$ cat config.mk
export PLATFORM = ihp-sg13g2
export DESIGN_NAME = imem_fetch_arbiter
export DESIGN_NICKNAME = d
export VERILOG_FILES = /design/src/rtl/imem_fetch_arbiter.sv
export SDC_FILE = /design/constraint.sdc
export NUM_CORES = 1
export LEC_CHECK = 0
export BUFFER_PORTS_ARGS = -buffer_cell sg13g2_buf_4
export CORE_ASPECT_RATIO = 2
export CORE_MARGIN = 25
export CORE_UTILIZATION = 55
export DETAILED_ROUTE_END_ITERATION = 6
export GPL_TIMING_DRIVEN = 1
export PLACE_DENSITY = 0.88
export SETUP_SLACK_MARGIN = 0.15
export SYNTH_ARGS = -nofsm -noshare
export SYNTH_HDL_FRONTEND = slang
export SYNTH_SLANG_ARGS = --single-unit
$ cat constraint.sdc
create_clock -name clk -period 2.3 [get_ports clk]
set_clock_uncertainty 0.05 [all_clocks]
set_input_delay 0.115 -clock clk [delete_from_list [all_inputs] [get_ports clk]]
set_output_delay 0.115 -clock clk [all_outputs]
set_load 0.01 [all_outputs]
$ cat src/rtl/imem_fetch_arbiter.sv
// Round-robin arbiter sharing one synchronous-read instruction memory between two cores.
// Fixed two-cycle grant-to-rvalid pipeline with per-core saturating fetch counters.
module imem_fetch_arbiter #(
    parameter int unsigned DATA_W     = 32,
    parameter int unsigned ADDR_W     = 32,
    parameter int unsigned DEPTH_LOG2 = 6,
    parameter int unsigned CNT_W      = 16
) (
    input  logic                  clk,
    input  logic                  reset,
    input  logic                  req0,
    input  logic                  req1,
    input  logic [ADDR_W-1:0]     addr0,
    input  logic [ADDR_W-1:0]     addr1,
    output logic                  gnt0,
    output logic                  gnt1,
    output logic                  rvalid0,
    output logic                  rvalid1,
    output logic [DATA_W-1:0]     rdata0,
    output logic [DATA_W-1:0]     rdata1,
    output logic                  err0,
    output logic                  err1,
    output logic                  mem_en,
    output logic [DEPTH_LOG2-1:0] mem_addr,
    input  logic [DATA_W-1:0]     mem_rdata,
    output logic [CNT_W-1:0]      fetch_cnt0,
    output logic [CNT_W-1:0]      fetch_cnt1
);

    typedef enum logic {
        LAST0 = 1'b0,
        LAST1 = 1'b1
    } last_t;

    typedef struct packed {
        logic vld;
        logic id;
        logic err;
    } inflight_t;

    last_t             last_q;
    last_t             last_d;
    inflight_t         infl_q;
    logic              grant;
    logic [ADDR_W-1:0] sel_addr;
    logic              in_range;

    // Priority state register
    always_ff @(posedge clk) begin
        if (!reset) begin
            last_q <= LAST1;
        end else begin
            last_q <= last_d;
        end
    end

    // Round-robin grant; core 0 wins a tie unless it was granted last
    always_comb begin
        last_d = last_q;
        gnt0   = 1'b0;
        gnt1   = 1'b0;
        if (reset) begin
            if (req0 && (!req1 || (last_q == LAST1))) begin
                gnt0   = 1'b1;
                last_d = LAST0;
            end else if (req1) begin
                gnt1   = 1'b1;
                last_d = LAST1;
            end
        end
    end

    // Memory port drive for the granted core
    always_comb begin
        grant    = gnt0 | gnt1;
        sel_addr = gnt1 ? addr1 : addr0;
        in_range = (sel_addr[ADDR_W-1:DEPTH_LOG2] == '0);
        mem_en   = grant && in_range;
        mem_addr = mem_en ? sel_addr[DEPTH_LOG2-1:0] : '0;
    end

    // In-flight tag for the access whose data arrives next cycle
    always_ff @(posedge clk) begin
        if (!reset) begin
            infl_q <= '0;
        end else begin
            infl_q.vld <= grant;
            infl_q.id  <= gnt1;
            infl_q.err <= grant && !in_range;
        end
    end

    // Completion registers and counters; counters advance with the rvalid pulse
    always_ff @(posedge clk) begin
        if (!reset) begin
            rvalid0    <= 1'b0;
            rvalid1    <= 1'b0;
            rdata0     <= '0;
            rdata1     <= '0;
            err0       <= 1'b0;
            err1       <= 1'b0;
            fetch_cnt0 <= '0;
            fetch_cnt1 <= '0;
        end else begin
            rvalid0 <= infl_q.vld && !infl_q.id;
            rvalid1 <= infl_q.vld && infl_q.id;
            if (infl_q.vld && !infl_q.id) begin
                rdata0 <= infl_q.err ? '0 : mem_rdata;
                err0   <= infl_q.err;
                if (fetch_cnt0 != '1) begin
                    fetch_cnt0 <= fetch_cnt0 + CNT_W'(1);
                end
            end
            if (infl_q.vld && infl_q.id) begin
                rdata1 <= infl_q.err ? '0 : mem_rdata;
                err1   <= infl_q.err;
                if (fetch_cnt1 != '1) begin
                    fetch_cnt1 <= fetch_cnt1 + CNT_W'(1);
                end
            end
        end
    end

endmodule
# Yosys cells after proc, flatten, opt, wreduce, memory -nomap -nowiden
# Cells that the tools add are included.
[op_classes] order_cmp=0 shift=0 n_mul=0 mux=10 div_mod_pow=0 addsub=2 n_reduce_logical=13 n_bitwise=1 eq_ne=2
[op_table] cell="two-way mux 32 bit" n=2
[op_table] cell="adder 16 x 1 -> 16 bit (second input constant)" n=2
[op_table] cell="!= test 16 bit (second input constant)" n=2
[op_table] cell="zero test 26 bit" n=1
[op_table] cell="two-way mux 1 bit" n=7
[op_table] cell="two-way mux 6 bit" n=1
[op_table] cell="logical AND 1 bit" n=5
[op_table] cell="AND reduction 2 bit" n=2
[op_table] cell="zero test 1 bit" n=3
[op_table] cell="nonzero test 2 bit" n=1
[op_table] cell="logical OR 1 bit" n=1
[op_table] cell="OR 1 bit" n=1
[word_totals] out_inout_bits=109 latchBits=0 mem_count=0 mem_bits_ro=0 ff_bits=104 input_bits=100 word_cells=40 ram_bits=0

# Depth between registers and ports, before layout
# Gate-level depths: netlist of run 1.
[depth] word_depth=9 ltp_mapped=7 ltp_nobuf=5

# Worst setup path before layout of run 1
# No wires, ideal clock.
[synth_timing] path_type="flip-flop to flip-flop" startpoint="reg fetch_cnt0[1]" endpoint="reg fetch_cnt0[11]" path_stages_with_launch=7 setup_slack_ns=1.105 setup_ns=0.122 required_time_ns=2.128 arrival_ns=1.023 path_buffers=2 synth_period_minus_slack_ns=1.195 cell_sequence="dfrbpq_1 -> nand4_1 -> buf_4 -> or4_1 -> buf_4 -> nor3_2 -> mux2_1"
[synth_between] elab_chain_len=2 elab_cells_between_ends=3 classes_between="add/sub: 1; eq/ne: 1; reduce/logical: 1"
[synth_rtl] element="start, declared" line="26" text="output logic [CNT_W-1:0] fetch_cnt0,"
[synth_rtl] element="start signal, assigned" line="111" text="fetch_cnt0 <= fetch_cnt0 + CNT_W'(1);"
[synth_rtl] element="branches (longest 2 deep; another with adder 16 x 1 -> 16 bit)"
# Several ways; the timed one is not identified.
# A chain may end at the register's enable or synchronous reset.

# Worst setup path in the final report of run 1
[layout_timing] startpoint="in req1" endpoint="out mem_addr[0]"
[layout_between] elab_chain_len=9 elab_cells_between_ends=13 classes_between="mux: 7; bitwise: 1; reduce/logical: 5"
[layout_rtl] element="start, declared" line="12" text="input logic req1,"
[layout_rtl] element="zero test 1 bit" line="63" text="if (req0 && (!req1 || (last_q == LAST1))) begin"
[layout_rtl] element="logical OR 1 bit" line="63"
[layout_rtl] element="logical AND 1 bit" line="63"
[layout_rtl] element="two-way mux 1 bit" line="63"
[layout_rtl] element="two-way mux 1 bit" line="62" text="if (reset) begin"
[layout_rtl] element="two-way mux 32 bit" line="76" text="sel_addr = gnt1 ? addr1 : addr0;"
[layout_rtl] element="zero test 26 bit" line="77" text="in_range = (sel_addr[ADDR_W-1:DEPTH_LOG2] == '0);"
[layout_rtl] element="logical AND 1 bit" line="78" text="mem_en = grant && in_range;"
[layout_rtl] element="two-way mux 6 bit *" line="79" text="mem_addr = mem_en ? sel_addr[DEPTH_LOG2-1:0] : '0;"
[layout_rtl] element="end, declared" line="24" text="output logic [DEPTH_LOG2-1:0] mem_addr,"
# Mark *: on every way between the ends. The rest lies on a longest branch, timed or not.

==> flow_metrics.env, run 1 <==
export IMPL_outcome="finished, violations left"
export IMPL_violations="fanout limit"
export IMPL_core_area_mm2=0.01663
export IMPL_seqPwrFrac_pct=57.0
export IMPL_die_w_um=142.2
export IMPL_swShare_pct=15.81
export IMPL_final_core_util_pct=84.23
export IMPL_regToRegSetupSlack_ns=0.83
export IMPL_dr_pass1_iters=5
export IMPL_reg2regPathDepth=4
export IMPL_crit_fanout=8
export IMPL_via_count=5252
export IMPL_internal_power_mw=3.724
export IMPL_critPathArrivalTime_ns=1.78
export IMPL_rows=48
export IMPL_tns_ns=0
export IMPL_finalCritPeriodShare_pct=84.37
export IMPL_pwr_share_clk_pct=35.5
export IMPL_relSlewSlack_pct=82.83
export IMPL_grt_pass1_vias=5059
export IMPL_htreeDepth=4
export IMPL_synth_most_common_cell="nor2_1"
export IMPL_synth_top_cell_area_share_pct=54.49
export IMPL_criticalPathCategory="primary input to primary output"
export IMPL_syn_area_mm2=0.009350
export IMPL_switching_power_mw=0.6994
export IMPL_vdd_drop_max_uv=3438
export IMPL_power_density_mw_per_mm2=315.7
export IMPL_power_leakage_nw=292.9
export IMPL_synth_seq_area_share_pct=54.49
export IMPL_drc=0
export IMPL_port_buffer_count=208
export IMPL_start_kind="primary input"
export IMPL_hp_start="mem_rdata[17]"
export IMPL_dominantRegCellSynth="dfrbpq_1"
export IMPL_avgViaCountPerCell=5.641
export IMPL_drv_fanout=1
export IMPL_cts_resized=0
export IMPL_root_buffer="buf_8"
export IMPL_fmax_ghz=0.5154
export IMPL_first_iter_violations=358
export IMPL_rsz0062_at_grt="false"
export IMPL_tapCellCount=0
export IMPL_combinationalPowerShare_pct=7.5
export IMPL_setup_viol=0
export IMPL_finalHoldViolCount=0
export IMPL_holdPathEnd="rdata1[17]"
export IMPL_synthToLayoutAreaGrowth_pct=49.85
export IMPL_finalMaxSlewViolations=0
export IMPL_r2r_end="fetch_cnt0[11]"
export IMPL_cp_required_ns=2.13
export IMPL_postSynthAreaPerCell_um2=15.98
export IMPL_dieArea_mm2=0.03333
export IMPL_clk_pin_slew_ns=0.03
export IMPL_hold_path_class="primary input to register"
export IMPL_period_needed_ns=1.940
export IMPL_yosys_warnings=1
export IMPL_grt_pass1_wl_mm=38.80
export IMPL_end_kind="primary output"
export IMPL_drv_cap=0
export IMPL_ios=209
export IMPL_synthTopCellsByArea="dfrbpq_1, nor2_1, a21oi_1, nand2b_1, nand2_1"
export IMPL_stdcell_count=931
export IMPL_synth_common_cells="nor2_1, dfrbpq_1, a21oi_1"
export IMPL_dpl_hpwl_mm=21.46
export IMPL_worstMarginPinSlew_ns=0.4304
export IMPL_antenna_found_initial=0
export IMPL_whs_path_depth=5
export IMPL_regArea_mm2=0.005095
export IMPL_drtAntennaViolNets=0
export IMPL_multi_input_area_mm2=0.003805
export IMPL_initial_core_util_pct=56.21
export IMPL_gp_congestion=0.6485
export IMPL_numCtsBuffers=17
export IMPL_clockBufferDepth=2
export IMPL_die_h_um=234.4
export IMPL_total_power_mw=4.423
export IMPL_setup_ws_ns=0.3596
export IMPL_track_usage_pct=10.90
export IMPL_ys_seq_elements=104
export IMPL_cts_sinks=104
export IMPL_n_antenna_cell=0
export IMPL_grt_overflow=0
export IMPL_wire_per_inst_um=28.24
export IMPL_synthCells=585
export IMPL_drive_above_1_share_pct=25.56
export IMPL_post_place_ws_ns=0.7423
export IMPL_fillers=591
export IMPL_insertion_delay_ns=0.30
export IMPL_reg2reg_from="fetch_cnt0[0]"
export IMPL_cts_tree="done"
export IMPL_nNetsFinal=1025
export IMPL_grt_max_degree=17
export IMPL_synthDistinctLibCells=30
export IMPL_drt_wl_total_mm=26.29
export IMPL_placedCellCount=898
export IMPL_yosysTopAreaCell="dfrbpq_1"
## sequential cells by signal (all words and copies together), names as in the netlist
name and cells:
fetch_cnt1 16, rvalid0 1, rvalid1 1, rdata1 32, infl_q 3, rdata0 32
err0 1, fetch_cnt0 16, err1 1, last_q 1
## critical path, cell delays in order
cell and delay, ns:
dlygate4sd3_1 0.35, buf_4 0.10, nand3_1 0.10, buf_1 0.16
inv_2 0.11, nand4_1 0.36, a221oi_1 0.31, buf_4 0.17
## routing by layer
layer   global-route usage [%]  up-vias  routed length (um)
Metal1                       -     2643                   -
Metal2                   28.12     2396               13410
Metal3                   16.01      213               11480
Metal4                  0.8437        0                1407
Metal5                       0        -                   0
## stage by stage
stage	area (um2)	hold WS, ns
6_report	14010	0.01506
3_5_place_dp	13090	0.2462
4_1_cts	13990	0.0003251
2_1_floorplan	10100	0.1982
5_1_grt	14010	0.01853
3_3_place_gp	13090	0.2463
## power groups by stage
stage / clock network [mW] / logic (mW) / registers (mW)
floorplan: 0 / 0.124 / 2.55
global placement: 0 / 0.303 / 2.54
detailed placement: 0 / 0.311 / 2.54
CTS: 1.59 / 0.323 / 2.52
global route: 1.65 / 0.361 / 2.52
finish: 1.57 / 0.331 / 2.52
## worst max path at each step
stage                       start              to
global route               last_q     mem_addr[0]
finish                       req1     mem_addr[0]
floorplan           fetch_cnt0[1]  fetch_cnt0[11]
detailed placement         last_q     mem_addr[0]
CTS                          req1     mem_addr[0]
global placement             req0     mem_addr[3]
## placed cells by master (no fill, tap or decap), drive strengths merged
cell,n
dlygate4sd3,8
nor4,18
and3,3
nor2b,5
tiehi,104
or4,3
a21o,2
nor2,152
and4,3
or3,1
nand4,12
inv,25
nor3,15
nand2b,33
buf,269
and2,11
nand3b,3
dfrbpq,104
nand2,33
o21ai,16
a21oi,86
mux2,7
a221oi,8
nand3,10
## kinds of logic (layout without fill, tap and decap cells)
kind of cell / after synthesis / after routing / synth area share, %
simple gates: 302 / 302 / 27.93
flops: 104 / 104 / 54.49
buf+inv: 59 / 302 / 4.735
mux: 7 / 7 / 1.358
other cells: 1 / 104 / 0.07762
compound gates: 112 / 112 / 11.41
## timing repair
action,4_1_cts,5_1_grt
hold buffers,7,1
setup buffers,0,0
hold endpoints to repair,9,1
## layout make-up
class | count | share of cell area (%)
Sequential cell | 104 | 36.36
Clock inverter | 8 | 0.3108
Multi-Input combinational cell | 421 | 27.16
Timing Repair Buffer | 260 | 24.76
Tie cell | 104 | 5.387
Clock buffer | 17 | 5.348
Inverter | 17 | 0.6734
Note: power is estimated with default switching activity, not from simulation.
==> run 2: changes to the inputs <==
Settings changed: ABC_AREA set to 1, CORE_UTILIZATION 55 to 50, PLACE_DENSITY 0.88 to 0.82.
Clock period 2.3 ns to 1.9 ns, I/O delays scaled along.
==> flow_metrics.env, run 2 <==
export IMPL_critPathArrivalTime_ns=1.85
export IMPL_wl_metal3_mm=9.931
export IMPL_tapCellCount=0
export IMPL_synthToLayoutAreaGrowth_pct=62.13
export IMPL_relSlewSlack_pct=87.66
export IMPL_synth_comb_area_leader="simple AND/OR/NAND/NOR gates"
export IMPL_grt_overflow=0
export IMPL_synth_xor_area_share_pct=1.296
export IMPL_core_area_mm2=0.01743
export IMPL_power_density_mw_per_mm2=382.7
export IMPL_grt_pass1_wl_mm=39.74
export IMPL_power_leakage_nw=329.0
export IMPL_total_power_mw=5.562
export IMPL_synthCells=554
export IMPL_port_buffer_count=208
export IMPL_final_common_cell="buf_4"
export IMPL_cp_slowest_stage_delay_ns=0.20
export IMPL_ys_seq_elements=104
export IMPL_metal4_length_mm=1.486
export IMPL_reg2reg_from="fetch_cnt1[1]"
export IMPL_antenna_found_initial=0
export IMPL_ios=209
export IMPL_slowest_stage="dfrbpq_2"
export IMPL_cp_required_ns=2.02
export IMPL_dr_pass1_iters=4
export IMPL_end_kind="register"
export IMPL_fin_area_mm2=0.01453
export IMPL_synth_common_cells="dfrbpq_1, nand2_1, a21oi_1"
export IMPL_htreeDepth=4
export IMPL_fillers=600
export IMPL_start_kind="register"
export IMPL_synth_most_common_cell="dfrbpq_1"
export IMPL_violations="fanout limit"
export IMPL_top_regs="rdata0: 32 flops, rdata1: 32 flops"
export IMPL_synth_seq_area_share_pct=56.84
export IMPL_avgViaCountPerCell=5.578
export IMPL_finalHoldViolCount=0
export IMPL_die_w_um=144.7
export IMPL_final_core_util_pct=83.39
export IMPL_crit_top_cell="nor3_2"
export IMPL_grt_max_degree=17
export IMPL_place_area_mm2=0.01279
export IMPL_n_antenna_cell=0
export IMPL_criticalPathCategory="register to register"
export IMPL_clk_pin_slew_ns=0.03
export IMPL_whs_path_depth=3
export IMPL_first_iter_violations=381
export IMPL_synth_compound_area_share_pct=16.50
export IMPL_clockBufferDepth=2
export IMPL_drive_above_1_share_pct=29.01
export IMPL_initial_core_util_pct=51.44
export IMPL_synth_top_cell_area_share_pct=56.84
export IMPL_cts_sinks=104
export IMPL_rsz0062_at_grt="true"
export IMPL_dieArea_mm2=0.03463
export IMPL_crit_start="fetch_cnt1[1]"
export IMPL_synthDistinctLibCells=29
export IMPL_worstMarginPinSlew_ns=0.3094
export IMPL_cts_tree="done"
export IMPL_drv_cap=0
export IMPL_synthTopCellsByArea="dfrbpq_1, a21oi_1, nand2_1, o21ai_1, nand3_1"
export IMPL_stdcell_count=972
export IMPL_drc=0
export IMPL_period_needed_ns=1.728
export IMPL_finalMaxSlewViolations=0
export IMPL_placedCellCount=878
export IMPL_crit_chain="nand2_2, nor3_2, nand4_1, nor3_2, nand4_1, nor3_2, nand3_1, buf_4, buf_8, nand3_1, nand2_1, nor2b_1"
export IMPL_syn_area_mm2=0.008963
export IMPL_track_usage_pct=10.49
export IMPL_rows=49
export IMPL_whs_ns=0.01173
export IMPL_die_h_um=239.3
export IMPL_fmax_ghz=0.5786
export IMPL_via_count=5422
export IMPL_drv_fanout=1
export IMPL_postSynthAreaPerCell_um2=16.18
export IMPL_cp_num_buf_inv=2
export IMPL_regToRegSetupSlack_ns=0.17
export IMPL_root_buffer="buf_8"
export IMPL_endpoint="fetch_cnt1[7]"
export IMPL_dpl_hpwl_mm=21.12
export IMPL_setup_viol=0
export IMPL_drtAntennaViolNets=0
export IMPL_grt_pass1_vias=5199
export IMPL_finalCritPeriodShare_pct=90.97
export IMPL_yosys_mux_area_fraction_pct=0
export IMPL_path_depth=12
export IMPL_vdd_drop_max_uv=8590
export IMPL_post_place_ws_ns=0.07028
export IMPL_r2r_end="fetch_cnt1[7]"
export IMPL_dominantRegCellSynth="dfrbpq_1"
export IMPL_insertion_delay_ns=0.30
export IMPL_gp_congestion=0.5762
export IMPL_reg2regPathDepth=12
export IMPL_drt_wl_total_mm=27.49
export IMPL_nNetsFinal=1066
export IMPL_wl_metal2_mm=16.07
export IMPL_final_cell_mix="buf_4, tiehi, dfrbpq_1"
export IMPL_tns_ns=0
export IMPL_synth_simple_area_share_pct=18.93
export IMPL_cpLargestDelayFamily="simple AND/OR/NAND/NOR gates"
export IMPL_yosys_warnings=1
export IMPL_setup_ws_ns=0.1716
export IMPL_numCtsBuffers=17
export IMPL_yosysTopAreaCell="dfrbpq_1"
export IMPL_wire_per_inst_um=28.28
export IMPL_crit_fanout=7
export IMPL_hold_path_class="primary input to register"
export IMPL_outcome="finished, violations left"
## run 2: how the worst min path moves through the flow
stage,slack [ns],startpoint,to
floorplan,0.12,req0,last_q
global placement,0.22,req0,last_q
detailed placement,0.22,req0,infl_q[1]
CTS,0.0006,req1,infl_q[2]
global route,0.03,req1,last_q
finish,0.01,req1,infl_q[2]
## run 2: kinds of logic after synthesis
logic type | after synthesis
compound gates | 161
xor+xnor | 8
buf+inv | 77
flops | 104
other cells | 1
simple gates | 203
## run 2: per-layer routing
layer | GRT usage [%] | share of wire [%] | up-vias
Metal2 | 30.73 | 58 | 2522
Metal1 | - | - | 2668
Metal3 | 13.27 | 36 | 232
Metal5 | 0 | 0 | -
Metal4 | 0.06521 | 5.4 | 0
## run 2: power by group
group	switching, mW	total (mW)	internal (mW)
logic	0.251	0.535	0.283
clock network	0.637	1.91	1.27
registers	0.0406	3.12	3.08
total	0.928	5.56	4.63
## run 2: area by class of cell
| cell class | count | area [um2] | share of cell area, % |
|---|---|---|---|
| Sequential cell | 104 | 5102 | 35.11 |
| Tie cell | 104 | 754.8 | 5.194 |
| Multi-Input combinational cell | 372 | 3384 | 23.29 |
| Clock inverter | 8 | 43.55 | 0.2997 |
| Inverter | 42 | 234.1 | 1.611 |
| Timing Repair Buffer | 325 | 4264 | 29.34 |
| Clock buffer | 17 | 749.3 | 5.157 |
## run 2: worst reg2reg max path, stage by stage, from the launching register on
cell	delay, ns
dfrbpq_2	0.20
nand2_2	0.06
nor3_2	0.12
nand4_1	0.19
nor3_2	0.15
nand4_1	0.17
nor3_2	0.11
nand3_1	0.13
buf_4	0.14
buf_8	0.08
nand3_1	0.06
nand2_1	0.07
nor2b_1	0.07
## run 2: what timing repair did
action                                  CTS  global route
hold buffers                             31             0
hold endpoints to repair                 59             0
pin swaps                                 4            15
resized for setup                         6            35
endpoints found under the setup margin   26            36
setup buffers                             7            31
==> run 3: changes to the inputs <==
Settings changed: CORE_UTILIZATION 50 to 45, PLACE_DENSITY 0.82 to 0.78.
Clock period 1.9 ns to 1.45 ns, I/O delays scaled along.
==> flow_metrics.env, run 3 (synthesized netlist as in run 2, its figures left out) <==
export IMPL_outcome="finished, violations left"
export IMPL_violations="fanout limit, setup timing"
export IMPL_clockBufferDepth=2
export IMPL_core_area_mm2=0.01944
export IMPL_power_density_mw_per_mm2=482.3
export IMPL_ios=209
export IMPL_dpl_hpwl_mm=21.48
export IMPL_fmax_ghz=0.5654
export IMPL_setup_ws_ns=-0.3185
export IMPL_regArea_mm2=0.005108
export IMPL_crit_fanout=2
export IMPL_antenna_found_initial=0
export IMPL_hold_path_class="primary input to register"
export IMPL_root_buffer="buf_8"
export IMPL_drtAntennaViolNets=0
export IMPL_nNetsFinal=1125
export IMPL_synthToLayoutAreaGrowth_pct=70.81
export IMPL_cp_required_ns=1.57
export IMPL_end_kind="register"
export IMPL_final_common_cell="buf_4"
export IMPL_holdPathEnd="rdata0[21]"
export IMPL_gp_congestion=0.5863
export IMPL_finalHoldViolCount=0
export IMPL_port_buffer_count=208
export IMPL_grt_pass1_vias=5480
export IMPL_place_area_mm2=0.01315
export IMPL_drc=0
export IMPL_drv_cap=0
export IMPL_grt_overflow=0
export IMPL_tapCellCount=0
export IMPL_final_cell_mix="buf_4, buf_1, tiehi"
export IMPL_htreeDepth=4
export IMPL_wire_per_inst_um=27.39
export IMPL_finalCritPeriodShare_pct=122.0
export IMPL_initial_core_util_pct=46.12
export IMPL_n_antenna_cell=0
export IMPL_rsz0062_at_grt="true"
export IMPL_dr_pass1_iters=4
export IMPL_top_regs="rdata0: 32 flops, rdata1: 32 flops"
export IMPL_drt_wl_total_mm=28.43
export IMPL_hp_start="mem_rdata[21]"
export IMPL_die_h_um=249.6
export IMPL_avgViaCountPerCell=5.403
export IMPL_die_w_um=149.8
export IMPL_critPathArrivalTime_ns=1.89
export IMPL_via_count=5608
export IMPL_criticalPathCategory="register to register"
export IMPL_clk_pin_slew_ns=0.03
export IMPL_first_iter_violations=391
export IMPL_numCtsBuffers=17
export IMPL_period_needed_ns=1.769
export IMPL_fin_area_mm2=0.01531
export IMPL_r2r_end="fetch_cnt0[4]"
export IMPL_vdd_drop_max_uv=6566
export IMPL_cts_tree="done"
export IMPL_grt_pass1_wl_mm=41.12
export IMPL_cts_sinks=104
export IMPL_start_kind="register"
export IMPL_fillers=760
export IMPL_dieArea_mm2=0.03739
export IMPL_rows=52
export IMPL_whs_path_depth=4
export IMPL_drive_above_1_share_pct=32.47
export IMPL_setup_viol=32
export IMPL_total_power_mw=7.384
export IMPL_regToRegSetupSlack_ns=-0.32
export IMPL_worstMarginPinSlew_ns=0.2439
export IMPL_track_usage_pct=10.26
export IMPL_post_place_ws_ns=-0.1796
export IMPL_insertion_delay_ns=0.30
export IMPL_reg2reg_from="fetch_cnt0[1]"
export IMPL_relSlewSlack_pct=90.27
export IMPL_finalMaxSlewViolations=0
export IMPL_grt_max_degree=17
export IMPL_power_leakage_nw=410.2
export IMPL_drv_fanout=1
export IMPL_multi_input_area_mm2=0.003556
export IMPL_reg2regPathDepth=20
## run 3: cell types whose count changed in the layout (fill, tap and decap cells not counted), sizes merged
| cell | previous run | this run |
|---|---|---|
| buf | 311 | 375 |
| dlygate4sd3 | 31 | 33 |
## run 3: final cells by class
type                            instances  share of cell area, %
Timing Repair Buffer                  384                  31.39
Multi-Input combinational cell        372                  23.23
Clock buffer                           24                  5.226
Sequential cell                       104                  33.36
Tie cell                              104                  4.930
Inverter                               42                  1.576
Clock inverter                          8                 0.2844
## run 3: worst max path at each step
stage	startpoint	to	slack [ns]	cells past startpoint
floorplan	fetch_cnt0[1]	fetch_cnt0[12]	-0.20	17
global placement	fetch_cnt0[1]	fetch_cnt0[14]	-0.06	16
detailed placement	fetch_cnt1[3]	fetch_cnt1[11]	-0.18	11
CTS	fetch_cnt0[1]	fetch_cnt0[5]	-0.10	16
global route	fetch_cnt0[0]	fetch_cnt0[4]	-0.37	20
finish	fetch_cnt0[1]	fetch_cnt0[4]	-0.32	20
## run 3: metrics by stage
| step | utilization [%] | TNS (ns) | cells | hold WS [ns] |
|---|---|---|---|---|
| after floorplan | - | -3.228 | 657 | 0.09632 |
| after global placement | 67.66 | -0.8264 | 915 | 0.1915 |
| after detailed placement | 67.66 | -3.518 | 915 | 0.2039 |
| after CTS | 77.40 | -2.486 | 1030 | 0.001785 |
| after global routing | 78.77 | -9.470 | 1038 | 0.01398 |
| final | 78.77 | -5.857 | 1038 | 0.01914 |
## run 3: repair_timing
action	4_1_cts	5_1_grt
setup endpoints to repair	39	40
hold endpoints to repair	60	1
pin swaps	16	12
resized for setup	34	41
hold buffers	32	1
setup buffers	51	7
gates cloned	0	0
## run 3: critical path, cell delays in order (launching register included)
cell	delay, ns
dfrbpq_2	0.19
nand2_2	0.06
nor2_2	0.09
nand2_2	0.07
buf_2	0.09
buf_1	0.07
buf_1	0.07
buf_1	0.06
buf_1	0.06
buf_1	0.06
buf_1	0.06
buf_1	0.07
buf_2	0.08
buf_1	0.08
buf_1	0.08
buf_1	0.07
buf_1	0.07
buf_2	0.09
nand2_2	0.04
a21oi_2	0.07
nor2_1	0.06
## run 3: metal layers
metal   global-route usage [%]  routed length, um  vias up
Metal3                   12.82              10180      225
Metal5                       0                 11        -
Metal2                   29.40              16610     2585
Metal4                  0.7620               1625        2
Metal1                       -                  -     2796
## run 3: report_power, final
| part | total, mW | switching (mW) | internal (mW) |
|---|---|---|---|
| logic | 0.714 | 0.334 | 0.380 |
| clock network | 2.59 | 0.863 | 1.72 |
| registers | 4.09 | 0.0524 | 4.03 |
